===== config.mk =====
export PLATFORM = ihp-sg13g2
export DESIGN_NAME = alu_rs
export DESIGN_NICKNAME = d
export VERILOG_FILES = /design/src/rtl/alu_rs.sv
export SDC_FILE = /design/constraint.sdc
export NUM_CORES = 2
export LEC_CHECK = 0
export ABC_CLOCK_PERIOD_IN_PS = 28400
export BUFFER_PORTS_ARGS = -buffer_cell sg13g2_buf_2
export CORE_ASPECT_RATIO = 0.8
export CORE_MARGIN = 20
export CORE_UTILIZATION = 60
export CTS_CLUSTER_DIAMETER = 30
export DETAILED_ROUTE_END_ITERATION = 7
export GPL_ROUTABILITY_DRIVEN = 0
export PLACE_DENSITY = 0.8
export SYNTH_ARGS = -nofsm -noshare
export SYNTH_HDL_FRONTEND = slang
export SYNTH_SLANG_ARGS = --single-unit
export TNS_END_PERCENT = 30

===== constraint.sdc =====
create_clock -name clk -period 28.4 [get_ports clk]
set_input_delay 7.1 -clock clk [delete_from_list [all_inputs] [get_ports clk]]
set_output_delay 7.1 -clock clk [all_outputs]
set_load 0.02 [all_outputs]

===== src/rtl/alu_rs.sv =====
`default_nettype none
// ============================================================================
// Module      : alu_rs
// Description : ALU reservation station. Holds up to DEPTH dispatched ALU
//               operations, snoops the ALU and load/store result buses to
//               capture pending source operands, and issues the lowest-index
//               entry whose two sources are ready (one issue per cycle).
// Ports       : clk, rst            - clock / asynchronous active-high reset
//               ALUen, ALU*         - dispatch request and instruction fields
//               cdbAlu*, cdbLs*     - result broadcast buses (wakeup sources)
//               rsFull              - all entries busy, dispatcher must stall
//               exEn, ex*           - issue strobe and operation to the ALU
// Revision    : 1.0 - initial release
// ============================================================================
module alu_rs #(
   parameter int                DATA_W   = 32,
   parameter int                TAG_W    = 4,
   parameter int                NAME_W   = 5,
   parameter int                OP_W     = 6,
   parameter int                DEPTH    = 8,
   parameter logic [TAG_W-1:0]  TAG_FREE = '0
) (
   input  logic                 clk,
   input  logic                 rst,
   // dispatch
   input  logic                 ALUen,
   input  logic [DATA_W-1:0]    ALUoperandO,
   input  logic [DATA_W-1:0]    ALUoperandT,
   input  logic [TAG_W-1:0]     ALUtagO,
   input  logic [TAG_W-1:0]     ALUtagT,
   input  logic [TAG_W-1:0]     ALUtagW,
   input  logic [NAME_W-1:0]    ALUnameW,
   input  logic [OP_W-1:0]      ALUop,
   input  logic [31:0]          ALUaddr,
   // result broadcast buses
   input  logic                 cdbAluEn,
   input  logic [TAG_W-1:0]     cdbAluTag,
   input  logic [DATA_W-1:0]    cdbAluData,
   input  logic                 cdbLsEn,
   input  logic [TAG_W-1:0]     cdbLsTag,
   input  logic [DATA_W-1:0]    cdbLsData,
   // status / issue
   output logic                 rsFull,
   output logic                 exEn,
   output logic [DATA_W-1:0]    exOperandO,
   output logic [DATA_W-1:0]    exOperandT,
   output logic [TAG_W-1:0]     exTagW,
   output logic [NAME_W-1:0]    exNameW,
   output logic [OP_W-1:0]      exOp,
   output logic [31:0]          exAddr
);

   localparam int c_IDX_W = (DEPTH > 1) ? $clog2(DEPTH) : 1;

   // ---------------------------------------------------------------------
   // Entry storage
   // ---------------------------------------------------------------------
   logic [DEPTH-1:0]  r_busy;
   logic [OP_W-1:0]   r_op    [DEPTH];
   logic [31:0]       r_addr  [DEPTH];
   logic [TAG_W-1:0]  r_tagW  [DEPTH];
   logic [NAME_W-1:0] r_nameW [DEPTH];
   logic [TAG_W-1:0]  r_tagO  [DEPTH];
   logic [DATA_W-1:0] r_dataO [DEPTH];
   logic [TAG_W-1:0]  r_tagT  [DEPTH];
   logic [DATA_W-1:0] r_dataT [DEPTH];

   // ---------------------------------------------------------------------
   // Combinational control
   // ---------------------------------------------------------------------
   logic               w_alloc_hit;
   logic [c_IDX_W-1:0] w_alloc_idx;
   logic               w_alloc_en;
   logic               w_iss_hit;
   logic [c_IDX_W-1:0] w_iss_idx;
   logic [TAG_W-1:0]   w_in_tagO;
   logic [DATA_W-1:0]  w_in_dataO;
   logic [TAG_W-1:0]   w_in_tagT;
   logic [DATA_W-1:0]  w_in_dataT;
   logic [TAG_W-1:0]   w_wk_tagO  [DEPTH];
   logic [DATA_W-1:0]  w_wk_dataO [DEPTH];
   logic [TAG_W-1:0]   w_wk_tagT  [DEPTH];
   logic [DATA_W-1:0]  w_wk_dataT [DEPTH];

   // Snoop both result buses for one source. A bus carrying TAG_FREE is
   // ignored; the ALU bus takes priority when both carry the same tag.
   function automatic logic [TAG_W+DATA_W-1:0] f_snoop(
      input logic [TAG_W-1:0]  tag,
      input logic [DATA_W-1:0] data
   );
      if (cdbAluEn && (cdbAluTag != TAG_FREE) && (cdbAluTag == tag))
         f_snoop = {TAG_FREE, cdbAluData};
      else if (cdbLsEn && (cdbLsTag != TAG_FREE) && (cdbLsTag == tag))
         f_snoop = {TAG_FREE, cdbLsData};
      else
         f_snoop = {tag, data};
   endfunction

   assign rsFull     = &r_busy;
   assign w_alloc_en = ALUen && !rsFull && w_alloc_hit;

   // Lowest-index free slot, from registered state only: a slot freed by
   // this cycle's issue is not visible until the following cycle.
   always_comb begin
      w_alloc_hit = 1'b0;
      w_alloc_idx = '0;
      for (int i = DEPTH - 1; i >= 0; i--) begin
         if (!r_busy[i]) begin
            w_alloc_hit = 1'b1;
            w_alloc_idx = c_IDX_W'(i);
         end
      end
   end

   // Lowest-index busy entry with both sources ready.
   always_comb begin
      w_iss_hit = 1'b0;
      w_iss_idx = '0;
      for (int i = DEPTH - 1; i >= 0; i--) begin
         if (r_busy[i] && (r_tagO[i] == TAG_FREE) && (r_tagT[i] == TAG_FREE)) begin
            w_iss_hit = 1'b1;
            w_iss_idx = c_IDX_W'(i);
         end
      end
   end

   // Bypass for the incoming dispatch and wakeup for stored entries.
   always_comb begin
      {w_in_tagO, w_in_dataO} = f_snoop(ALUtagO, ALUoperandO);
      {w_in_tagT, w_in_dataT} = f_snoop(ALUtagT, ALUoperandT);
      for (int i = 0; i < DEPTH; i++) begin
         {w_wk_tagO[i], w_wk_dataO[i]} = f_snoop(r_tagO[i], r_dataO[i]);
         {w_wk_tagT[i], w_wk_dataT[i]} = f_snoop(r_tagT[i], r_dataT[i]);
      end
   end

   // ---------------------------------------------------------------------
   // Entry update. Issue and allocation never target the same slot since
   // issue needs a busy entry and allocation a free one.
   // ---------------------------------------------------------------------
   always_ff @(posedge clk or posedge rst) begin
      if (rst) begin
         r_busy <= '0;
         for (int i = 0; i < DEPTH; i++) begin
            r_op[i]    <= '0;
            r_addr[i]  <= '0;
            r_tagW[i]  <= TAG_FREE;
            r_nameW[i] <= '0;
            r_tagO[i]  <= TAG_FREE;
            r_dataO[i] <= '0;
            r_tagT[i]  <= TAG_FREE;
            r_dataT[i] <= '0;
         end
      end else begin
         for (int i = 0; i < DEPTH; i++) begin
            if (w_iss_hit && (w_iss_idx == c_IDX_W'(i))) begin
               r_busy[i] <= 1'b0;
            end else if (w_alloc_en && (w_alloc_idx == c_IDX_W'(i))) begin
               r_busy[i]  <= 1'b1;
               r_op[i]    <= ALUop;
               r_addr[i]  <= ALUaddr;
               r_tagW[i]  <= ALUtagW;
               r_nameW[i] <= ALUnameW;
               r_tagO[i]  <= w_in_tagO;
               r_dataO[i] <= w_in_dataO;
               r_tagT[i]  <= w_in_tagT;
               r_dataT[i] <= w_in_dataT;
            end else if (r_busy[i]) begin
               r_tagO[i]  <= w_wk_tagO[i];
               r_dataO[i] <= w_wk_dataO[i];
               r_tagT[i]  <= w_wk_tagT[i];
               r_dataT[i] <= w_wk_dataT[i];
            end
         end
      end
   end

   // ---------------------------------------------------------------------
   // Issue outputs, forced to zero / TAG_FREE when nothing issues.
   // ---------------------------------------------------------------------
   always_comb begin
      exEn       = w_iss_hit;
      exOperandO = '0;
      exOperandT = '0;
      exTagW     = TAG_FREE;
      exNameW    = '0;
      exOp       = '0;
      exAddr     = '0;
      if (w_iss_hit) begin
         exOperandO = r_dataO[w_iss_idx];
         exOperandT = r_dataT[w_iss_idx];
         exTagW     = r_tagW[w_iss_idx];
         exNameW    = r_nameW[w_iss_idx];
         exOp       = r_op[w_iss_idx];
         exAddr     = r_addr[w_iss_idx];
      end
   end

endmodule
`default_nettype wire


# Yosys cells after proc, flatten, opt, wreduce, memory -nomap -nowiden
# Cells that the tools add are included.
# W data, S select, Z words.
[word_totals]
regBits = 960
inputBits = 196
elab_cells = 454
[op_classes]
order_cmp = 1
n_eq_ne = 50
mux = 172
bitwise_logic = 9
reduce_logical = 150
[ops]
columns = ["operator", "n"]
rows = [
  ["$mux W32", 41],
  ["$mux W36", 36],
  ["$bmux W32 S3", 3],
  ["$eq A4 B4 Y1", 36],
  ["$mux W4", 35],
  ["$logic_and A1 B1 Y1", 72],
  ["$logic_not A4 Y1", 16],
  ["$mux W3", 16],
  ["$reduce_and A3 Y1", 16],
  ["$reduce_bool A3 Y1", 16],
  ["$mux W1", 32],
  ["$reduce_bool A2 Y1", 16],
  ["$eq A3 B3 Y1 const B", 8],
  ["$bmux W6 S3", 1],
  ["$mux W6", 3],
  ["$reduce_and A2 Y1", 8],
  ["$bmux W5 S3", 1],
  ["$mux W5", 3],
  ["$bmux W4 S3", 1],
  ["$eq A3 B2 Y1 const B", 4],
  ["$not A1 Y1", 8],
  ["$reduce_and A8 Y1", 1],
  ["$reduce_bool A4 Y1", 2],
  ["$eq A3 B1 Y1 const B", 2],
  ["4 further kinds", 5],
]

# Logic depth before layout (Yosys ltp)
[logic_depth]
ltp_word = 16
mapped_depth = 14
ltp_nobuf = 7

# Least setup slack after synthesis
# Ideal clock, no wire load.
[synth_path]
path_kind = "register -> output"
startpoint = "register r_tagT[8] (netlist name)"
endpoint = "output port exAddr[10]"
arrival_time_ns = 1.478
t_required_ns = 21.300
path_slack_ns = 19.822
path_stages_with_launch = 13
cell_sequence = "dfrbpq_1 -> buf_4 -> nor3_2 -> and4_1 -> buf_8 -> nor2_1 -> a21oi_1 -> buf_4 -> buf_8 -> buf_4 -> mux2_1 -> o21ai_1 -> nand3_1"
[synth_via]
elab_chain_len = 13
elab_cells_between_ends = 19
[synth_rtl]
columns = ["element", "line", "rtl"]
rows = [
  ["from (decl)", "65", "logic [TAG_W-1:0] r_tagT [DEPTH];"],
  ["from (signal, indexed assignment)", "166", "r_tagT[i] <= w_in_tagT;"],
  ["from (signal, indexed assignment)", "171", "r_tagT[i] <= w_wk_tagT[i];"],
  ["$logic_not A4 Y1 (*)", "120", "if (r_busy[i] && (r_tagO[i] == TAG_FREE) && (r_tagT[i] == TAG_FREE)) begin"],
  ["$logic_and A1 B1 Y1 (*)", "120", ""],
  ["$mux W3 (6 in series)", "120", ""],
  ["$not A3 Y4 (implied by the code)", "195", "exAddr = r_addr[w_iss_idx];"],
  ["$bmux W32 S3", "195", ""],
  ["$mux W32 (implied by the code) (2 in series)", "195", ""],
  ["$mux W32 (*)", "189", "if (w_iss_hit) begin"],
  ["to (decl)", "50", "output logic [31:0] exAddr"],
]
# Mark *: on every way between the ends. The rest lies on a longest branch, timed or not. The select of a mux whose other input is x is not followed.

# Worst setup path in the final report
[layout_path]
startpoint = "register r_tagT[17] (netlist name)"
endpoint = "output port exOperandO[7]"
[layout_via]
elab_chain_len = 11
elab_cells_between_ends = 15
[layout_rtl]
columns = ["element", "line", "rtl"]
rows = [
  ["$logic_not A4 Y1 (*)", "120", ""],
  ["$logic_and A1 B1 Y1 (*)", "120", ""],
  ["$mux W3 (4 in series)", "120", ""],
  ["$not A3 Y4 (implied by the code)", "190", "exOperandO = r_dataO[w_iss_idx];"],
  ["$bmux W32 S3", "190", ""],
  ["$mux W32 (implied by the code) (2 in series)", "190", ""],
  ["$mux W32 (*)", "189", ""],
  ["to (decl)", "45", "output logic [DATA_W-1:0] exOperandO,"],
]
# Marks and branches as above.

==> key figures <==
GRT
  – Vias in the first global route: 50.9k
  – First-pass GRT wire length: approximately 440000 µm
  – Grt total ovfl: 0
  – Total GRT Usage: 0.173
  – Initial antenna violation count: 0
  – Largest net degree at the start of global routing: 17

Synthesis
  – Post-synthesis compound-gate area fraction: 0.114
  – Avg Cell Area, Syn: around 18 µm²
  – Yosys top cell area share: 0.430
  – Synth Flop Type: dfrbpq_1
  – Combinational family with the most area after synthesis: multiplexers
  – Count of different cell masters after synthesis: 37
  – Syn. warnings: 1
  – Syn nets: 6157
  – XOR/XNOR Fraction of Synth Area: 0.0191
  – Cells after Synth: 5961
  – Sequential element share of the synthesized area: 0.430
  – Post-synth top cells: mux2_1 (1482), dfrbpq_1 (960), o21ai_1 (761)
  – Post-synth top area cell: dfrbpq_1
  – Mux cell area share after synthesis: 0.246
  – Flops & latches, synth: 960
  – Simple-gate share of the synthesized area: 0.0899
  – Cell Area, Synth: 0.109 mm²
  – Ranking of synthesized cells by area: dfrbpq_1 (43%), mux2_1 (25%), o21ai_1 (6.3%)
  – Most common cell in the netlist: mux2_1

Cells and area
  – Post-route cell area: roughly 0.13 mm²
  – Seq. cell area: around 0.047 mm²
  – Layout Nets: a little under 7k
  – Area of the multi-input gates: between 0.05 and 0.06 mm²
  – Area grow syn2layout: 14.9%
  – Util after Layout: 0.697
  – Share of post-route cells with drive strength above 1: 0.121
  – # fillers: ~7.2k
  – ANT cells: 0

Setup path
  – Crit path launch type: flop
  – Crit path capture type: primary output
  – CP arrival: 4.12 ns
  – Maximum fanout along the worst path: 8
  – Crit path kind: flop to primary output
  – WP data required: about 21 ns

Clock network
  – TritonCTS buffer count: 329
  – CTS HTree Levels: 6
  – TritonCTS clock tree: built
  – # hold bufs at CTS: 0
  – Post_cts resized: 0
  – TritonCTS Sinks: 960
  – CTS Buffer Depth: 4
  – Post-CTS setup buffers: 0
  – Clk slew on worst S/H paths: ~0.020 ns
  – CTS root buf: buf_16
  – Worst-Skew Late Latency: about 0.44 ns

STA
  – Max-fanout violation count: 1
  – Clock skew: 0.0213 ns
  – Setup_tns: 0 ns
  – RSZ-0062 raised after global routing: false
  – Setup-failing EPs final: 0
  – Slew margin rel.: 0.642
  – Final period util: 0.395
  – Crit path time final: 11.22 ns
  – Worst-Margin Slew: between 0.8 and 0.9 ns
  – WHS: roughly 0.3 ns
  – Fin. Hold Viols: 0
  – Max Freq: 0.0891 GHz
  – Fin. max-slew vios: 0

Outcome
  – Failing checks: max-fanout violations
  – Outcome: complete, but fails checks

Floorplan
  – Chip width: between 500 and 600 µm
  – Full die area: approximately 0.22 mm²
  – Core area: between 0.15 and 0.2 mm²
  – Die Y-Extent: roughly 420 µm
  – Taps Inserted: 0
  – Initial Utilization: 0.607
  – I/O pin count: roughly 310
  – Site Rows: 100

Placement
  – Hpwl dp: around 210000 µm
  – Port bufs: about 310
  – Placed Area: between 0.1 and 0.15 mm²

Power
  – Internal Power: 5990 µW
  – Share of power burned in registers: 0.339
  – Clk network pwr share: 0.286
  – Pleak: around 4.6 µW
  – Worst IR Drop VDD: approximately 0.0015 V
  – Sw Share: 0.328
  – Gate power share: 0.375
  – Net Switching: between 2000 and 3000 µW
  – Power consumption: 8910 µW
  – Power Density: between 70 and 80 mW/mm²

Route
  – DRT Pass-1 Iters: 5
  – DRC violations left: 0
  – DRT iter0 DRCs: 5105
  – Vias per cell: 7.80
  – ANT nets after route: 0
  – Average wire per standard cell: ~44 µm
  – Final WL: 302000 µm
  – Vias: about 53k

Worst hold path
  – Tightest Hold Check Type: flop to flop

Job
  – Max-Cap Viols: 0
[through the flow]
stage	worst slack, ns	instances
5_1_grt	17.03	6811
4_1_cts	17.23	6811
3_3_place_gp	17.99	6317
3_5_place_dp	17.84	6317
6_report	17.18	6811
2_1_floorplan	5.02	5961
[sequential cells by signal (all words and copies together), names as in the netlist, 32 cells and up]
| name | count |
|---|---|
| r_tagT | 32 |
| r_tagO | 32 |
| r_dataT | 256 |
| r_nameW | 40 |
| r_tagW | 32 |
| r_dataO | 256 |
| r_addr | 256 |
| r_op | 48 |
[power groups by stage]
stage | clock network [µW] | registers [µW] | logic (µW)
after floorplan | 0 | 3030 | 2450
after global placement | 0 | 2970 | 3140
after detailed placement | 0 | 2990 | 3190
after CTS | 2520 | 3010 | 3290
after global routing | 2590 | 3050 | 3530
final | 2550 | 3020 | 3350
[routing by layer]
metal   track usage  up-vias  wire length, µm
Metal2        0.403    25752           135000
Metal3        0.276     4060           133000
Metal1            -    23124                -
Metal4       0.0200      179            31000
Metal5      0.00521        -             3250
[layout by cell type, fill, tap and decap left out, types with 60 or more instances in the layout]
cell | Yosys | routed
and2_1 | 67 | 67
inv_1 | 158 | 210
a21oi_1 | 79 | 79
a22oi_1 | 109 | 109
a21o_1 | 60 | 60
nand3_1 | 137 | 137
buf_2 | 172 | 308
nor2_1 | 160 | 160
dfrbpq_1 | 960 | 960
mux2_1 | 1482 | 1482
o21ai_1 | 761 | 761
a221oi_1 | 189 | 189
xnor2_1 | 100 | 100
nand2b_1 | 108 | 108
nand2_1 | 519 | 519
buf_16 | 4 | 347
buf_1 | 310 | 888
[final cells by class]
class | count | share of cell area
clock buffers | 377 | 0.131
clock inverters | 117 | 0.00641
flip-flops and latches | 960 | 0.374
inverters | 160 | 0.00696
multi-input cells | 4001 | 0.408
repair buffers | 1196 | 0.0735
[cells by family after synthesis]
kind of cell,after synthesis
AOI/OAI and AO/OA,1212
buffers and inverters,1000
xor gates and xnor gates,144
muxes,1482
DFF,960
and+or+nand+nor,1163
[worst max-delay path, stage by stage (launching register included)]
cell and delay (ns):
dfrbpq_1 0.23, nor3_2 0.17, and4_1 0.24, o21ai_1 0.09, a21oi_1 0.20, buf_1 0.29
buf_1 0.34, buf_1 0.28, buf_1 0.29, buf_1 0.33, buf_1 0.26, buf_1 0.28
mux2_1 0.23, o21ai_1 0.12, nand3_1 0.19, buf_2 0.15
[path summary, 6_finish.rpt]
path | startpoint | to | cells after the start | slack, ns
max | r_tagT[17]$_DFFE_PP0P_ | exOperandO[7] | 15 | 17.18
min | r_addr[123]$_DFFE_PP0P_ | r_addr[123]$_DFFE_PP0P_ | 2 | 0.30
max reg2reg | r_busy[0]$_DFFE_PP0P_ | r_addr[101]$_DFFE_PP0P_ | 13 | 24.94
min reg2reg | r_addr[123]$_DFFE_PP0P_ | r_addr[123]$_DFFE_PP0P_ | 2 | 0.30
max in group asynchronous | rst | r_tagO[12]$_DFFE_PP0P_ | 11 | 18.81
min in group asynchronous | rst | r_tagW[2]$_DFFE_PP0P_ | 2 | 6.98
Power figures use the tool's default switching activity.
